### config.mk
export PLATFORM = ihp-sg13g2
export DESIGN_NAME = vault_sequencer
export DESIGN_NICKNAME = d
export VERILOG_FILES = /design/src/rtl/vault_sequencer.sv
export SDC_FILE = /design/constraint.sdc
export NUM_CORES = 1
export LEC_CHECK = 0
export BUFFER_PORTS_ARGS = -buffer_cell sg13g2_buf_2
export CORE_UTILIZATION = 52
export DETAILED_ROUTE_END_ITERATION = 8
export GPL_TIMING_DRIVEN = 0
export PLACE_DENSITY = 0.75
export SYNTH_ARGS = -nofsm -noshare
export SYNTH_HDL_FRONTEND = slang
export SYNTH_SLANG_ARGS = --single-unit
### constraint.sdc
create_clock -name clk -period 2.85 [get_ports clk]
set_input_delay 0.1425 -clock clk [delete_from_list [all_inputs] [get_ports clk]]
set_output_delay 0.1425 -clock clk [all_outputs]
set_load 0.01 [all_outputs]
### src/rtl/vault_sequencer.sv
// Vault unlock sequencer: walks five external phase blocks in order, opens
// the vault when all five complete, and charges a failed attempt (with a
// backoff penalty) whenever a phase fails or times out. Running out of
// attempts latches a terminal alarm that only reset_n can clear.
// Every output is a flop loaded from the next-state decode, so the outputs
// line up with the state they describe and carry no combinational paths.
module vault_sequencer #(
  parameter int PHASE_TIMEOUT  = 32,
  parameter int MAX_ATTEMPTS   = 3,
  parameter int BACKOFF_CYCLES = 8
) (
  input  logic       clk,
  input  logic       reset_n,
  input  logic       start,
  input  logic       abort,
  input  logic [4:0] phase_done,
  input  logic [4:0] phase_fail,
  output logic [4:0] phase_start,
  output logic       phase_clear,
  output logic [2:0] active_phase,
  output logic       vault_open,
  output logic       alarm,
  output logic [1:0] attempts_left
);

  typedef enum logic [2:0] {
    S_IDLE,
    S_LAUNCH,
    S_WAIT,
    S_PENALTY,
    S_BACKOFF,
    S_OPEN,
    S_LOCKOUT
  } state_t;

  localparam logic [7:0] TIMER_LAST    = 8'(PHASE_TIMEOUT - 1);
  localparam logic [7:0] BACKOFF_LAST  = 8'(BACKOFF_CYCLES - 1);
  localparam logic [1:0] ATTEMPTS_INIT = 2'(MAX_ATTEMPTS);
  localparam logic [2:0] LAST_IDX      = 3'd4;
  localparam logic [2:0] NO_PHASE      = 3'b111;

  state_t     state, state_next;
  logic [2:0] idx, idx_next;
  // Shared between the per-phase watchdog in WAIT and the BACKOFF hold
  // counter; the two uses never overlap and both fit in 8 bits.
  logic [7:0] timer, timer_next;
  logic [1:0] attempts_next;
  logic       abort_taken;

  logic [4:0] phase_start_next;
  logic       phase_clear_next;
  logic [2:0] active_phase_next;
  logic       vault_open_next;
  logic       alarm_next;

  // State, datapath and output registers.
  always_ff @(posedge clk or negedge reset_n) begin
    if (!reset_n) begin
      state         <= S_IDLE;
      idx           <= '0;
      timer         <= '0;
      attempts_left <= ATTEMPTS_INIT;
      phase_start   <= '0;
      phase_clear   <= 1'b0;
      active_phase  <= NO_PHASE;
      vault_open    <= 1'b0;
      alarm         <= 1'b0;
    end else begin
      // NOTE: non-blocking assignments so every flop samples the values
      // from before this edge, regardless of statement order.
      state         <= state_next;
      idx           <= idx_next;
      timer         <= timer_next;
      attempts_left <= attempts_next;
      phase_start   <= phase_start_next;
      phase_clear   <= phase_clear_next;
      active_phase  <= active_phase_next;
      vault_open    <= vault_open_next;
      alarm         <= alarm_next;
    end
  end

  // Next-state and datapath decode; abort overrides everything at the end.
  always_comb begin
    // NOTE: defaults first so every path assigns every signal and no
    // latch can be inferred.
    state_next    = state;
    idx_next      = idx;
    timer_next    = timer;
    attempts_next = attempts_left;
    abort_taken   = 1'b0;

    unique case (state)
      S_IDLE: begin
        if (start && !abort) begin
          idx_next   = '0;
          state_next = S_LAUNCH;
        end
      end
      S_LAUNCH: begin
        timer_next = '0;
        state_next = S_WAIT;
      end
      S_WAIT: begin
        timer_next = timer + 8'd1;
        // Only the active phase's bits matter; fail beats done beats timeout.
        if (phase_fail[idx]) begin
          state_next = S_PENALTY;
        end else if (phase_done[idx]) begin
          if (idx == LAST_IDX) begin
            state_next    = S_OPEN;
            attempts_next = ATTEMPTS_INIT;
          end else begin
            idx_next   = idx + 3'd1;
            state_next = S_LAUNCH;
          end
        end else if (timer == TIMER_LAST) begin
          state_next = S_PENALTY;
        end
      end
      S_PENALTY: begin
        attempts_next = attempts_left - 2'd1;
        timer_next    = '0;
        state_next    = (attempts_left == 2'd1) ? S_LOCKOUT : S_BACKOFF;
      end
      S_BACKOFF: begin
        timer_next = timer + 8'd1;
        if (timer == BACKOFF_LAST) begin
          state_next = S_IDLE;
        end
      end
      S_OPEN: begin
        state_next = S_OPEN;
      end
      S_LOCKOUT: begin
        state_next = S_LOCKOUT;
      end
      default: begin
        state_next = S_IDLE;
      end
    endcase

    // Abort cancels the attempt without charging it; LOCKOUT is deaf to it
    // and IDLE has nothing to cancel.
    if (abort && state != S_IDLE && state != S_LOCKOUT) begin
      state_next    = S_IDLE;
      idx_next      = idx;
      timer_next    = timer;
      attempts_next = attempts_left;
      abort_taken   = 1'b1;
    end
  end

  // Output decode from the upcoming state, registered above.
  always_comb begin
    phase_start_next  = '0;
    phase_clear_next  = 1'b0;
    active_phase_next = NO_PHASE;
    vault_open_next   = 1'b0;
    alarm_next        = 1'b0;

    if (state_next == S_LAUNCH) begin
      phase_start_next = 5'b00001 << idx_next;
    end

    // Clear pulses: first BACKOFF cycle after a penalty, first IDLE cycle
    // after an abort, and held for the whole of LOCKOUT. None of these
    // can coincide with LAUNCH, so phase_start and phase_clear never overlap.
    phase_clear_next = (state_next == S_LOCKOUT) || abort_taken ||
                       (state == S_PENALTY && state_next == S_BACKOFF);

    if (state_next == S_LAUNCH || state_next == S_WAIT ||
        state_next == S_PENALTY) begin
      active_phase_next = idx_next;
    end

    vault_open_next = (state_next == S_OPEN);
    alarm_next      = (state_next == S_LOCKOUT);
  end

endmodule

### ihp-sg13g2_excerpts/config.mk
# Some lines of ihp-sg13g2/config.mk
# The design's config.mk overrides what is set with ?=.
export DONT_USE_CELLS += \
sg13g2_lgcp_1 \
sg13g2_sighold \
sg13g2_slgcp_1 \
sg13g2_dfrbp_2
export IO_PLACER_V ?= Metal2
export IO_PLACER_H ?= Metal3
export MIN_ROUTING_LAYER    ?= Metal2
export MAX_ROUTING_LAYER    ?= Metal5
### ihp-sg13g2_excerpts/tech.lef
# Some lines of ihp-sg13g2/lef/sg13g2_tech.lef
LAYER Metal2
  TYPE ROUTING ;
  DIRECTION VERTICAL ;
  PITCH 0.48 ;
  WIDTH 0.20 ;
END Metal2
LAYER Metal3
  TYPE ROUTING ;
  DIRECTION HORIZONTAL ;
  PITCH 0.42 ;
  WIDTH 0.20 ;
END Metal3
LAYER Metal4
  TYPE ROUTING ;
  DIRECTION VERTICAL ;
  PITCH 0.48 ;
  WIDTH 0.20 ;
END Metal4
LAYER Metal5
  TYPE ROUTING ;
  DIRECTION HORIZONTAL ;
  PITCH 0.42 ;
  WIDTH 0.20 ;
END Metal5
# Some lines of ihp-sg13g2/lef/sg13g2_stdcell.lef
SITE CoreSite
  CLASS CORE ;
  SIZE 0.48 BY 3.78 ;
END CoreSite
### ihp-sg13g2_excerpts/setRC.tcl
# Some lines of ihp-sg13g2/setRC.tcl
# Resistance in kohm and capacitance in pF, per um of wire. Final timing uses extracted values instead.
set_layer_rc -layer Metal2 -resistance 2.53519E-03 -capacitance 1.69121E-04
set_layer_rc -layer Metal3 -resistance 1.54329E-03 -capacitance 1.82832E-04
set_layer_rc -layer Metal4 -resistance 6.31424E-04 -capacitance 1.66454E-04
set_layer_rc -layer Metal5 -resistance 6.84051E-04 -capacitance 8.57431E-05
set_wire_rc -signal -resistance 2.07259E-03 -capacitance 1.73072E-04
set_wire_rc -clock -resistance 2.48603E-03 -capacitance 1.44812E-04
### ihp-sg13g2_excerpts/cells.lib
/* Parts of the Liberty data used for synthesis and timing (excerpt, values as in the source).
   Cells: for some kinds of gate, the type with the most total area after synthesis (run 1). Some
   cells of the worst setup path after synthesis (run 1) are included. Delay tables are given for
   some arcs of that path. Where several tables fit an arc's edges, the slowest sets its delay;
   tables that set no delay on this path are left out. Everything else is left out. */
/* ihp-sg13g2/lib/sg13g2_stdcell_typ_1p20V_25C.lib */
library (sg13g2_stdcell_typ_1p20V_25C) {
  delay_model : table_lookup;
  capacitive_load_unit (1,pf);
  leakage_power_unit : "1pW";
  time_unit : "1ns";
  voltage_unit : "1V";
  nom_temperature : 25;
  nom_voltage : 1.2;
  operating_conditions (sg13g2_stdcell_typ_1p20V_25C) {
    process : 1;
    temperature : 25;
    voltage : 1.2;
  }
  lu_table_template (TIMING_DELAY_7x7ds1) {
    variable_1 : input_net_transition;
    variable_2 : total_output_net_capacitance;
  }
  cell (sg13g2_buf_4) {
    area : 14.5152;
    cell_leakage_power : 337.354;
    pin (X) {
      direction : "output";
      function : "A";
    }
    pin (A) {
      direction : "input";
      capacitance : 0.00370215;
      rise_capacitance : 0.0038592;
      fall_capacitance : 0.00354511;
    }
  }
  cell (sg13g2_dfrbpq_1) {
    area : 48.9888;
    cell_leakage_power : 510.516;
    pin (Q) {
      direction : "output";
      function : "IQ";
    }
    pin (CLK) {
      direction : "input";
      capacitance : 0.00276968;
      rise_capacitance : 0.00296935;
      fall_capacitance : 0.00253673;
    }
    pin (D) {
      direction : "input";
      capacitance : 0.00141962;
      rise_capacitance : 0.00140953;
      fall_capacitance : 0.00142972;
    }
    pin (RESET_B) {
      direction : "input";
      capacitance : 0.00508666;
      rise_capacitance : 0.00509659;
      fall_capacitance : 0.00507838;
    }
    ff (IQ,IQN) {
      clear : "RESET_B'";
      clocked_on : "CLK";
      next_state : "D";
    }
  }
  cell (sg13g2_mux2_1) {
    area : 18.144;
    cell_leakage_power : 246.339;
    pin (X) {
      direction : "output";
      function : "(!S*A0)+(S*A1)";
      timing () {
        related_pin : "S";
        timing_sense : negative_unate;
        timing_type : combinational;
        when : "(A0 * !A1)";
        cell_fall (TIMING_DELAY_7x7ds1) {
          index_1 ("0.0186, 0.0966, 0.174, 0.3294, 0.6408, 1.263, 2.5074");
          index_2 ("0.001, 0.0234, 0.039, 0.0648, 0.108, 0.18, 0.3");
          values ( \
            "0.138607, 0.204684, 0.240811, 0.299048, 0.395457, 0.555442, 0.821987", \
            "0.171992, 0.237997, 0.274246, 0.332492, 0.428918, 0.58914, 0.855724", \
            "0.193266, 0.259153, 0.295551, 0.353757, 0.450214, 0.610351, 0.876965", \
            "0.223782, 0.289763, 0.326061, 0.384371, 0.480781, 0.640974, 0.90745", \
            "0.268417, 0.334422, 0.370815, 0.429111, 0.525507, 0.685743, 0.952196", \
            "0.330238, 0.396961, 0.433315, 0.491585, 0.588106, 0.748273, 1.01484", \
            "0.412935, 0.481315, 0.517845, 0.576458, 0.672935, 0.833431, 1.0999" \
          );
        }
      }
    }
    pin (A0) {
      direction : "input";
      capacitance : 0.00278055;
      rise_capacitance : 0.00282301;
      fall_capacitance : 0.00273808;
    }
    pin (A1) {
      direction : "input";
      capacitance : 0.00288461;
      rise_capacitance : 0.0029269;
      fall_capacitance : 0.00284232;
    }
    pin (S) {
      direction : "input";
      capacitance : 0.00505031;
      rise_capacitance : 0.00509659;
      fall_capacitance : 0.00500403;
    }
  }
  cell (sg13g2_nand2_1) {
    area : 7.2576;
    cell_leakage_power : 81.2456;
    pin (Y) {
      direction : "output";
      function : "!(A*B)";
    }
    pin (A) {
      direction : "input";
      capacitance : 0.00288593;
      rise_capacitance : 0.00292764;
      fall_capacitance : 0.00284422;
    }
    pin (B) {
      direction : "input";
      capacitance : 0.00297812;
      rise_capacitance : 0.00309603;
      fall_capacitance : 0.0028602;
    }
  }
  cell (sg13g2_nand2b_1) {
    area : 9.072;
    pin (Y) {
      direction : "output";
      function : "!(!A_N*B)";
      timing () {
        related_pin : "A_N";
        timing_sense : positive_unate;
        timing_type : combinational;
        cell_fall (TIMING_DELAY_7x7ds1) {
          index_1 ("0.0186, 0.0966, 0.174, 0.3294, 0.6408, 1.263, 2.5074");
          index_2 ("0.001, 0.0234, 0.039, 0.0648, 0.108, 0.18, 0.3");
          values ( \
            "0.0626503, 0.158686, 0.222765, 0.32854, 0.505194, 0.799829, 1.29049", \
            "0.0948581, 0.191487, 0.25572, 0.361616, 0.538731, 0.83314, 1.32399", \
            "0.11484, 0.211766, 0.276001, 0.381948, 0.558875, 0.853438, 1.34449", \
            "0.142651, 0.240671, 0.305152, 0.411212, 0.588038, 0.882696, 1.37386", \
            "0.179495, 0.280579, 0.34457, 0.450354, 0.627321, 0.922105, 1.41301", \
            "0.224471, 0.333789, 0.397423, 0.502937, 0.67897, 0.973889, 1.46451", \
            "0.27708, 0.403655, 0.467955, 0.573956, 0.750569, 1.04411, 1.53455" \
          );
        }
      }
    }
    pin (A_N) {
      direction : "input";
      capacitance : 0.00224218;
      rise_capacitance : 0.0022721;
      fall_capacitance : 0.00221226;
    }
    pin (B) {
      direction : "input";
      capacitance : 0.00302537;
      rise_capacitance : 0.00314371;
      fall_capacitance : 0.00290704;
    }
  }
  cell (sg13g2_nor2_1) {
    area : 7.2576;
    cell_leakage_power : 82.9235;
    pin (Y) {
      direction : "output";
      function : "!(A+B)";
    }
    pin (A) {
      direction : "input";
      capacitance : 0.00304068;
      rise_capacitance : 0.00301218;
      fall_capacitance : 0.00306918;
    }
    pin (B) {
      direction : "input";
      capacitance : 0.00291906;
      rise_capacitance : 0.00299277;
      fall_capacitance : 0.00284534;
    }
  }
}
Word level (Yosys, flattened, before mapping):

Cells that the tools add are included.

* add/sub/neg operators: 3
* magnitude comparators: 1
* eq/ne operators: 20
* shift operators: 1
* multiplexer cells: 27
* bitwise operators: 1
* reductions and logical operators: 17

Operators with widths (number)
* 3-bit 2-to-1 mux: 13
* 3-bit equality test (second input constant): 7
* 3-bit one-hot mux with 7 select lines: 1
* 8-bit one-hot mux with 2 select lines: 1
* 3-bit by 2-bit equality test with 1-bit output (second input constant): 4
* 8-bit by 1-bit adder with 8-bit output (second input constant): 1
* 8-bit by 3-bit equality test with 1-bit output (second input constant): 1
* 8-bit by 5-bit equality test with 1-bit output (second input constant): 1
* 2-bit 2-to-1 mux: 4
* 1-bit binary-select mux with 3-bit select: 2
* 3-bit by 1-bit equality test with 1-bit output (second input constant): 2
* 2-bit inequality test (second input constant): 3
* 3-bit one-hot mux with 2 select lines: 1
* 5-bit 2-to-1 mux: 1
* 5-bit AND reduction: 1
* 1-bit by 3-bit left shift with 5-bit output (first input constant): 1
* 1-bit logical AND: 4
* 1-bit logical OR: 4
* 3-bit by 4-bit less-than comparator with 1-bit output (second input constant): 1
* 2-bit one-hot mux with 2 select lines: 1
* 2-bit nonzero test: 2
* 2-bit OR reduction: 2
* 3-bit by 1-bit adder with 3-bit output (second input constant): 1
* 3-bit zero test: 1
* 8 further kinds: 10

* flip-flop bits (word level): 27
* output and inout port bits: 13
* word-level logic and storage cells: 79

Logic depth before layout (Yosys ltp):

Gate-level depths: netlist (run 1).

* depth after elaboration: 10
* depth in mapped cells: 8

Least setup slack after synthesis (run 1):

Ideal clock, no wire load.

* path kind: register to register
* from: register idx[0]
* to: register phase_start[4]
* library setup time: 0.118 ns
* arrival time: 1.061 ns
* setup slack: 1.671 ns
* cell stages (with the launch flop): 7
* cells stage by stage: dfrbpq_1 mux2_1 a22oi_1 and2_1 nand4_1 nand2b_1 and4_1

* cells in the longest elaborated chain, start to end: 8
* elaborated cells on any way between the ends: 20
* those cells by class: add/sub: 1; eq/ne: 2; shift: 1; mux: 16

RTL lines
* from (decl): line 43 `logic [2:0] idx, idx_next;`
* from (signal assigned): line 72 `idx <= idx_next;`
* 1-bit binary-select mux with 3-bit select (tied with other cells): line 109 `end else if (phase_done[idx]) begin`
* 1-bit 2-to-1 mux (not written as such) or 3-bit 2-to-1 mux (tied branches): line 109, 110
* 3-bit 2-to-1 mux: line 109
* 3-bit 2-to-1 mux: line 107 `if (phase_fail[idx]) begin`
* 3-bit one-hot mux with 7 select lines or 3-bit one-hot mux with 2 select lines (tied branches): line 93 `unique case (state)`
* 3-bit 2-to-1 mux: line 145 `if (abort && state != S_IDLE && state != S_LOCKOUT) begin`
* 3-bit by 1-bit equality test with 1-bit output or 1-bit by 3-bit left shift with 5-bit output (tied branches): line 162, 163
* 5-bit 2-to-1 mux *: line 162 `if (state_next == S_LAUNCH) begin`
* via phase_start_next[4]: line 50 `logic [4:0] phase_start_next;`
* to (signal assigned): line 75 `phase_start <= phase_start_next;`
* to (decl): line 18 `output logic [4:0] phase_start,`

Mark *: on every way through the listed nets, which the timed path passes. The rest lies on a longest branch. The select of a mux whose other input is x is not followed.
A chain may end at the register's enable or synchronous reset.

Worst setup path after layout (run 1):

* from: register state[0]
* to: register active_phase[1]

* cells in the longest elaborated chain, start to end: 9
* elaborated cells on any way between the ends: 26
* those cells by class: eq/ne: 10; mux: 10; reduce/logical: 6

RTL lines
* from (decl): line 42 `state_t state, state_next;`
* from (signal assigned): line 71 `state <= state_next;`
* 3-bit 2-to-1 mux: line 117 `end else if (timer == TIMER_LAST) begin`
* 3-bit 2-to-1 mux: line 109
* 3-bit 2-to-1 mux: line 107
* 3-bit one-hot mux with 7 select lines: line 93
* 3-bit 2-to-1 mux: line 145
* 3-bit by 1-bit equality test with 1-bit output or 3-bit by 2-bit equality test with 1-bit output (tied branches): line 172 `if (state_next == S_LAUNCH || state_next == S_WAIT ||`
* 1-bit logical OR (2 in a row): line 172
* 3-bit 2-to-1 mux *: line 172
* to (signal assigned): line 77 `active_phase <= active_phase_next;`
* to (decl): line 20 `output logic [2:0] active_phase,`

Every way passes the cells marked *; elsewhere a longest branch is shown, timed or not.

Cells and area after synthesis (run 1), for the excerpt's cell types:

Cells by type
* dfrbpq_1: number 27, total area 1322.7 µm²
* nor2_1: number 20, total area 145.2 µm²
* nand2_1: number 18, total area 130.6 µm²
* mux2_1: number 6, total area 108.9 µm²
* buf_4: number 6, total area 87.1 µm²
* nand2b_1: number 4, total area 36.3 µm²
* types not in the excerpt (27): number 97, total area 1032.2 µm²
* all cells: number 178, total area 2862.9 µm²

Cell delays on the worst setup path before layout (run 1):

Ideal clock, no wire load.

* path kind: register to register
* launch clock arrival: 0.0000 ns

Arcs
* dfrbpq_1: pins CLK -> Q, transitions rise -> rise, input transition 0.0000 ns, output load 0.0221 pF, arc delay 0.2086 ns
* mux2_1: pins S -> X, transitions rise -> fall, input transition 0.0980 ns, output load 0.0030 pF, arc delay 0.1784 ns
* a22oi_1: pins A2 -> Y, transitions fall -> rise, input transition 0.0349 ns, output load 0.0113 pF, arc delay 0.1281 ns
* and2_1: pins A -> X, transitions rise -> rise, input transition 0.1343 ns, output load 0.0057 pF, arc delay 0.1236 ns
* nand4_1: pins D -> Y, transitions rise -> fall, input transition 0.0406 ns, output load 0.0159 pF, arc delay 0.2093 ns
* nand2b_1: pins A_N -> Y, transitions fall -> fall, input transition 0.2103 ns, output load 0.0024 pF, arc delay 0.1276 ns
* and4_1: pins D -> X, transitions fall -> fall, input transition 0.0361 ns, output load 0.0014 pF, arc delay 0.0856 ns

* arrival time: 1.0612 ns
* data required time: 2.7322 ns
* setup slack: 1.6710 ns

==> results of run 1 <==
[power groups by stage]
| stage | combinational (mW) | sequential [mW] | clock (mW) |
|---|---|---|---|
| global placement | 0.456 | 0.683 | 0 |
| finish | 0.494 | 0.679 | 0.146 |
| global route | 0.550 | 0.686 | 0.165 |
| detailed placement | 0.485 | 0.688 | 0 |
| CTS | 0.490 | 0.679 | 0.150 |
| floorplan | 0.353 | 0.681 | 0 |
[worst min-delay path, stage by stage]
cell and delay (ps):
buf_2 70, inv_1 30, nor3_1 30
[per-layer routing]
layer | vias to the layer above | part of all wire, %
Metal1 | 721 | -
Metal2 | 634 | 52
Metal3 | 31 | 46
Metal4 | 0 | 2.8
Metal5 | - | 0
[stage by stage]
stage | instance area [µm²] | cells | setup WS (ps)
detailed placement | 3180 | 216 | 1300
CTS | 3260 | 222 | 1290
floorplan | 2860 | 178 | 1670
global route | 3260 | 222 | 1140
finish | 3260 | 222 | 1240
global placement | 3090 | 203 | 1520
[final cells by class]
| class | count | area [µm²] | area share, % |
|---|---|---|---|
| plain buffers | 8 | 118 | 3.62 |
| clock buffers | 5 | 72.6 | 2.22 |
| multi-input cells | 132 | 1360 | 41.8 |
| clock inverters | 1 | 5.44 | 0.167 |
| repair buffers | 38 | 321 | 9.84 |
| flip-flops and latches | 27 | 1320 | 40.5 |
| inverters | 11 | 59.9 | 1.84 |
[state kept, by name, indices dropped and copies added, names as in the netlist]
| register | cells |
|---|---|
| attempts_left | 2 |
| idx | 3 |
| phase_start | 5 |
| timer | 8 |
| vault_open | 1 |
| alarm | 1 |
| state | 3 |
| phase_clear | 1 |
| active_phase | 3 |
[worst max path at each step]
| stage | from | to | cells after the start |
|---|---|---|---|
| 3_3_place_gp | idx[0]$_DFF_PN0_ | idx[0]$_DFF_PN0_ | 6 |
| 6_report | state[0]$_DFF_PN0_ | active_phase[1]$_DFF_PN1_ | 10 |
| 4_1_cts | state[0]$_DFF_PN0_ | active_phase[1]$_DFF_PN1_ | 10 |
| 3_5_place_dp | state[0]$_DFF_PN0_ | active_phase[1]$_DFF_PN1_ | 10 |
| 5_1_grt | state[0]$_DFF_PN0_ | active_phase[1]$_DFF_PN1_ | 10 |
| 2_1_floorplan | idx[0]$_DFF_PN0_ | phase_start[4]$_DFF_PN0_ | 6 |
[layout by cell type, fill, tap and decap left out]
cell type,n
nand2b_1,4
nor2_1,20
dfrbpq_1,27
nor3_1,5
o21ai_1,8
nand2_2,1
mux2_1,6
buf_2,25
nor2b_2,3
and2_1,6
nand2_1,18
nor2b_1,3
a21oi_1,6
or4_1,2
and4_1,2
xnor2_1,3
and3_1,2
a21o_1,4
a22oi_1,6
buf_4,11
buf_1,14
or2_1,5
a221oi_1,2
nor4_1,3
buf_8,1
xor2_1,6
inv_1,12
nor2_2,1
nand3_1,7
and2_2,1
nand4_1,3
or3_1,1
nor3_2,3
nor4_2,1
[cell families (layout without fill, tap and decap cells)]
logic type	count (synthesis)	in the layout	share of synthesized area, %
AOI/OAI and AO/OA	26	26	9.50
xor gates and xnor gates	9	9	4.56
buffers and inverters	19	63	6.21
DFF	27	27	46.2
muxes	6	6	3.80
and+or+nand+nor	91	91	29.7
==> impl_metrics.csv, run 1 <==
group,metric,value,unit
setup_path,cp_max_fo,8,
pwr,switching_share,29.5,%
finish,drive_gt1_share,21.2,%
timing,fin_crit_sh,56.4,%
routing,vias,1386,
grt,grt_pass1_vias,1404,
setup_path,worstReg2RegEnd,"active_phase[1]$_DFF_PN1_",
timing,drv_fanout,0,
pwr,total_power,1.32,mW
timing,rsz0062_at_grt,"false",
grt,grt_use_metal3,10.2,%
yosys,synth_seq_cells,27,
outcome,status,"complete, no violations",
timing,min_period,1610,ps
setup_path,crit_chain,"buf_8 -> buf_1 -> buf_1 -> buf_1 -> nor2_1 -> nand4_1 -> o21ai_1 -> nand2_1 -> a22oi_1 -> a221oi_1",
yosys,synth.most_common_cell,"dfrbpq_1",
pwr,clkPwrFrac,11.0,%
grt,grt_pass1_wl,8400,µm
worst_hold_path,hp-start,"start",
setup_path,slowest_stage,"dfrbpq_1",
grt,metal2_usage,15.4,%
floorplan,dieHeight,109,µm
yosys,synth_area_leaders,"dfrbpq_1, nor2_1, nand2_1",
setup_path,worst_ep_arrival_time,1660,ps
timing,worstMarginPinSlew,296,ps
placed_design,port_buffers,25,
setup_path,cpLargestDelayFamily,"buffers and inverters",
setup_path,cp-end-kind,"register",
pwr,irDropWorstVdd,2.65,mV
clock_network,cts_buffer_depth,2,
timing,fmax,0.623,GHz
setup_path,startpoint_type,"register",
timing,finalSetupTns,0,ps
routing,metal3_length,2320,µm
routing,viasPerCell,6.24,
grt,busiest_layer,"Metal2",
clock_network,worstSkewPairLatency,200,ps
routing,wl_per_cell,22.9,µm
routing,drtIter0Drc,113,
setup_path,reg2reg_depth,10,
yosys,synth_area_per_cell,16.1,µm²
clock_network,h-tree-depth,2,
grt,grt_overflow_total,0,
yosys,yosysTopAreaCell,"dfrbpq_1",
grt,metal4_usage,0,%
clock_network,cts_tree,"built",
setup_path,cp_num_buf_inv,4,
timing,hold_violations,0,
finish,area_delta_synth_final,13.9,%
job,maxCapViolCount,0,
yosys,ys.flop_type,"dfrbpq_1",
worst_hold_path,holdPathEnd,"phase_start[0]$_DFF_PN0_",
floorplan,fp-row-count,19,
clock_network,cts-root-buf,"buf_4",
pwr,power_per_cell_area,404,nW/µm²
grt,grt_max_degree,9,
yosys,yosysWarnings,1,
clock_network,cts_buffers,5,
floorplan,core_area,5310,µm²
setup_path,cp.required,2900,ps
placed_design,place_hpwl,4080,µm
setup_path,slowest_delay,190,ps
routing,metal2_length,2620,µm
pwr,p_comb_share,37.5,%
clock_network,clkTransAtPathRegs,40,ps
yosys,synth_top_area_share,46.2,%
finish,fillerInstances,290,
routing,drc,0,
floorplan,ioPinCount,27,
floorplan,fp.dieW,109,µm
timing,hold_slack,125,ps
grt,grtUsageTotal,6.23,%
timing,finClkSkew,10.0,ps
finish,fin_nets,237,
yosys,ys_seq_area_share,46.2,%
setup_path,r2r-start,"state[0]$_DFF_PN0_",
worst_hold_path,hold_path_class,"in2reg",
pwr,switching_power,0.390,mW
finish,fin_util,61.4,%
floorplan,start_util,53.9,%
timing,max_slew_margin,88.2,%
routing,routed_wl,5080,µm
pwr,power_leakage,143,nW
setup_path,r2r_slack,1240,ps
routing,wl_metal4,144,µm
timing,finalMaxSlewViolations,0,
clock_network,cts_hold_buffers,0,
pwr,seq_power_share,51.5,%
clock_network,cts_resized,0,
floorplan,num_tap_cells,0,
yosys,synthCells,178,
setup_path,critical_path_class,"reg2reg",
finish,diodes,0,
routing,ant_nets,0,
clock_network,postCtsSetupBuffers,0,
clock_network,cts.sinks,27,
worst_hold_path,holdPathStages,3,
timing,setup_viol,0,
yosys,synthTopCellsByCount,"dfrbpq_1, nor2_1, nand2_1",
floorplan,die_area,11900,µm²
placed_design,routabilityCongestion,0.481,
grt,antenna_found_initial,0,
pwr,p_int,0.930,mW
yosys,synth_nets,192,
yosys,ys_types,33,
yosys,netlist_area,2860,µm²
setup_path,critPathMostFrequentCell,"buf_1",
routing,first_pass_iters,4,
Power figures use the tool's default switching activity.
==> run 2: changes to the inputs <==
- clock period: 2.85 -> 1.5 ns (I/O delays scaled with it)
==> impl_metrics.csv, run 2 (synthesis results as in run 1) <==
group,metric,value,unit
outcome,status,"complete, no violations",
clock_network,clkTransAtPathRegs,50,ps
grt,grt_pass1_wl,8500,µm
pwr,power_leakage,141,nW
pwr,seq_power_share,50.3,%
setup_path,r2r-start,"idx[0]$_DFF_PN0_",
setup_path,cp_max_fo,8,
grt,antenna_found_initial,0,
setup_path,critical_path_class,"reg2reg",
routing,vias,1447,
timing,worstMarginPinSlew,222,ps
worst_hold_path,hold_path_class,"in2reg",
clock_network,cts_hold_buffers,0,
clock_network,cts_buffers,5,
clock_network,cts-root-buf,"buf_4",
routing,viasPerCell,6.29,
floorplan,dieHeight,109,µm
setup_path,cp-end-kind,"register",
routing,drtIter0Drc,184,
job,maxCapViolCount,0,
routing,drc,0,
setup_path,slowest_delay,220,ps
floorplan,core_area,5310,µm²
pwr,clkPwrFrac,10.7,%
placed_design,place_hpwl,4080,µm
floorplan,start_util,53.9,%
grt,grt_overflow_total,0,
finish,ff_latch_area,1320,µm²
timing,finalMaxSlewViolations,0,
timing,drv_fanout,0,
clock_network,cts_tree,"built",
finish,fillerInstances,279,
finish,layout_commonest_cell,"buf_2",
finish,mostFrequentLayoutCells,"buf_2, dfrbpq_1, nor2_1",
setup_path,cp.required,1570,ps
finish,fin_nets,245,
placed_design,place_ws,-45.4,ps
routing,routed_wl,5280,µm
timing,fin_crit_sh,93.8,%
setup_path,startpoint_type,"register",
floorplan,ioPinCount,27,
worst_hold_path,hp-start,"start",
timing,rsz0062_at_grt,"false",
setup_path,worst_ep_arrival_time,1480,ps
timing,max_slew_margin,91.1,%
setup_path,slowest_stage,"dfrbpq_2",
timing,finalSetupTns,0,ps
placed_design,routabilityCongestion,0.481,
finish,top_register,"timer",
pwr,p_int,1.81,mW
finish,largest_reg_flops,8,
timing,min_period,1410,ps
placed_design,port_buffers,25,
timing,fmax,0.711,GHz
finish,multiInputGateArea,1360,µm²
clock_network,cts_buffer_depth,2,
finish,drive_gt1_share,23.9,%
pwr,total_power,2.57,mW
timing,fin_ws,92.8,ps
grt,grt_pass1_vias,1410,
floorplan,fp-row-count,19,
pwr,p_comb_share,39.0,%
pwr,switching_share,29.5,%
timing,setup_viol,0,
finish,diodes,0,
setup_path,crit_chain,"buf_4 -> buf_2 -> nor2_1 -> a22oi_1 -> nand2_2 -> and2_2 -> a221oi_1 -> a21o_1",
floorplan,num_tap_cells,0,
setup_path,cp-startpoint,"idx[0]$_DFF_PN0_",
pwr,power_per_cell_area,766,nW/µm²
finish,top_regs,"timer (8), phase_start (5)",
clock_network,worstSkewPairLatency,200,ps
timing,hold_slack,54.6,ps
floorplan,fp.dieW,109,µm
floorplan,die_area,11900,µm²
finish,fin_util,63.1,%
pwr,irDropWorstVdd,5.03,mV
clock_network,cts.sinks,27,
grt,grt_max_degree,9,
routing,first_pass_iters,6,
routing,ant_nets,0,
finish,area_delta_synth_final,17.0,%
routing,wl_per_cell,22.9,µm
clock_network,h-tree-depth,2,
grt,grtUsageTotal,6.32,%
pwr,switching_power,0.757,mW
timing,finClkSkew,9.27,ps
timing,hold_violations,0,
## run 2: power groups by stage
| stage | Clock [mW] | Combinational, mW | Sequential (mW) |
|---|---|---|---|
| finish | 0.276 | 1.00 | 1.29 |
| global route | 0.313 | 1.11 | 1.31 |
| CTS | 0.286 | 0.938 | 1.29 |
| detailed placement | 0 | 0.922 | 1.31 |
| global placement | 0 | 0.867 | 1.30 |
| floorplan | 0 | 0.671 | 1.29 |
## run 2: repair_timing
action / 4_1_cts / 5_1_grt
setup buffers: 1 / 7
pin swaps: 2 / 5
setup endpoints to repair: 3 / 10
gates resized for setup: 1 / 8
## run 2: per-stage QoR
step           instances  area (µm²)
2_1_floorplan        178        2860
3_3_place_gp         203        3090
3_5_place_dp         216        3180
4_1_cts              223        3270
5_1_grt              230        3350
6_report             230        3350
## run 2: worst max-delay path, delay by kind of cell, from the launching register on
family / cells / cell delay (ps)
flops: 1 / 220
buf+inv: 2 / 230
compound gates: 3 / 510
simple gates: 3 / 320
## run 2: path summary, 6_finish.rpt
check	to	slack [ps]	cells past startpoint
max in group asynchronous	alarm$_DFF_PN0_	940	3
setup / recovery	phase_clear$_DFF_PN0_	90	8
hold / removal	phase_start[0]$_DFF_PN0_	50	3
min in group asynchronous	idx[0]$_DFF_PN0_	260	2
hold reg to reg	attempts_left[0]$_DFFE_PN1P_	330	2
setup reg to reg	phase_clear$_DFF_PN0_	90	8
## run 2: routing by layer
| layer | GRT usage (%) | vias to the layer above | routed length [µm] | part of all wire [%] |
|---|---|---|---|---|
| Metal3 | 10.2 | 50 | 2360 | 45 |
| Metal4 | 0 | 0 | 253 | 4.8 |
| Metal5 | 0 | - | 0 | 0 |
| Metal2 | 15.8 | 663 | 2660 | 50 |
| Metal1 | - | 734 | - | - |
## run 2: final cells by class
type	count	area share [%]
multi-input combinational	132	40.7
sequential	27	39.5
timing repair buffer	46	12.2
buffer	8	3.52
clock buffer	5	2.17
inverter	11	1.79
clock inverter	1	0.162
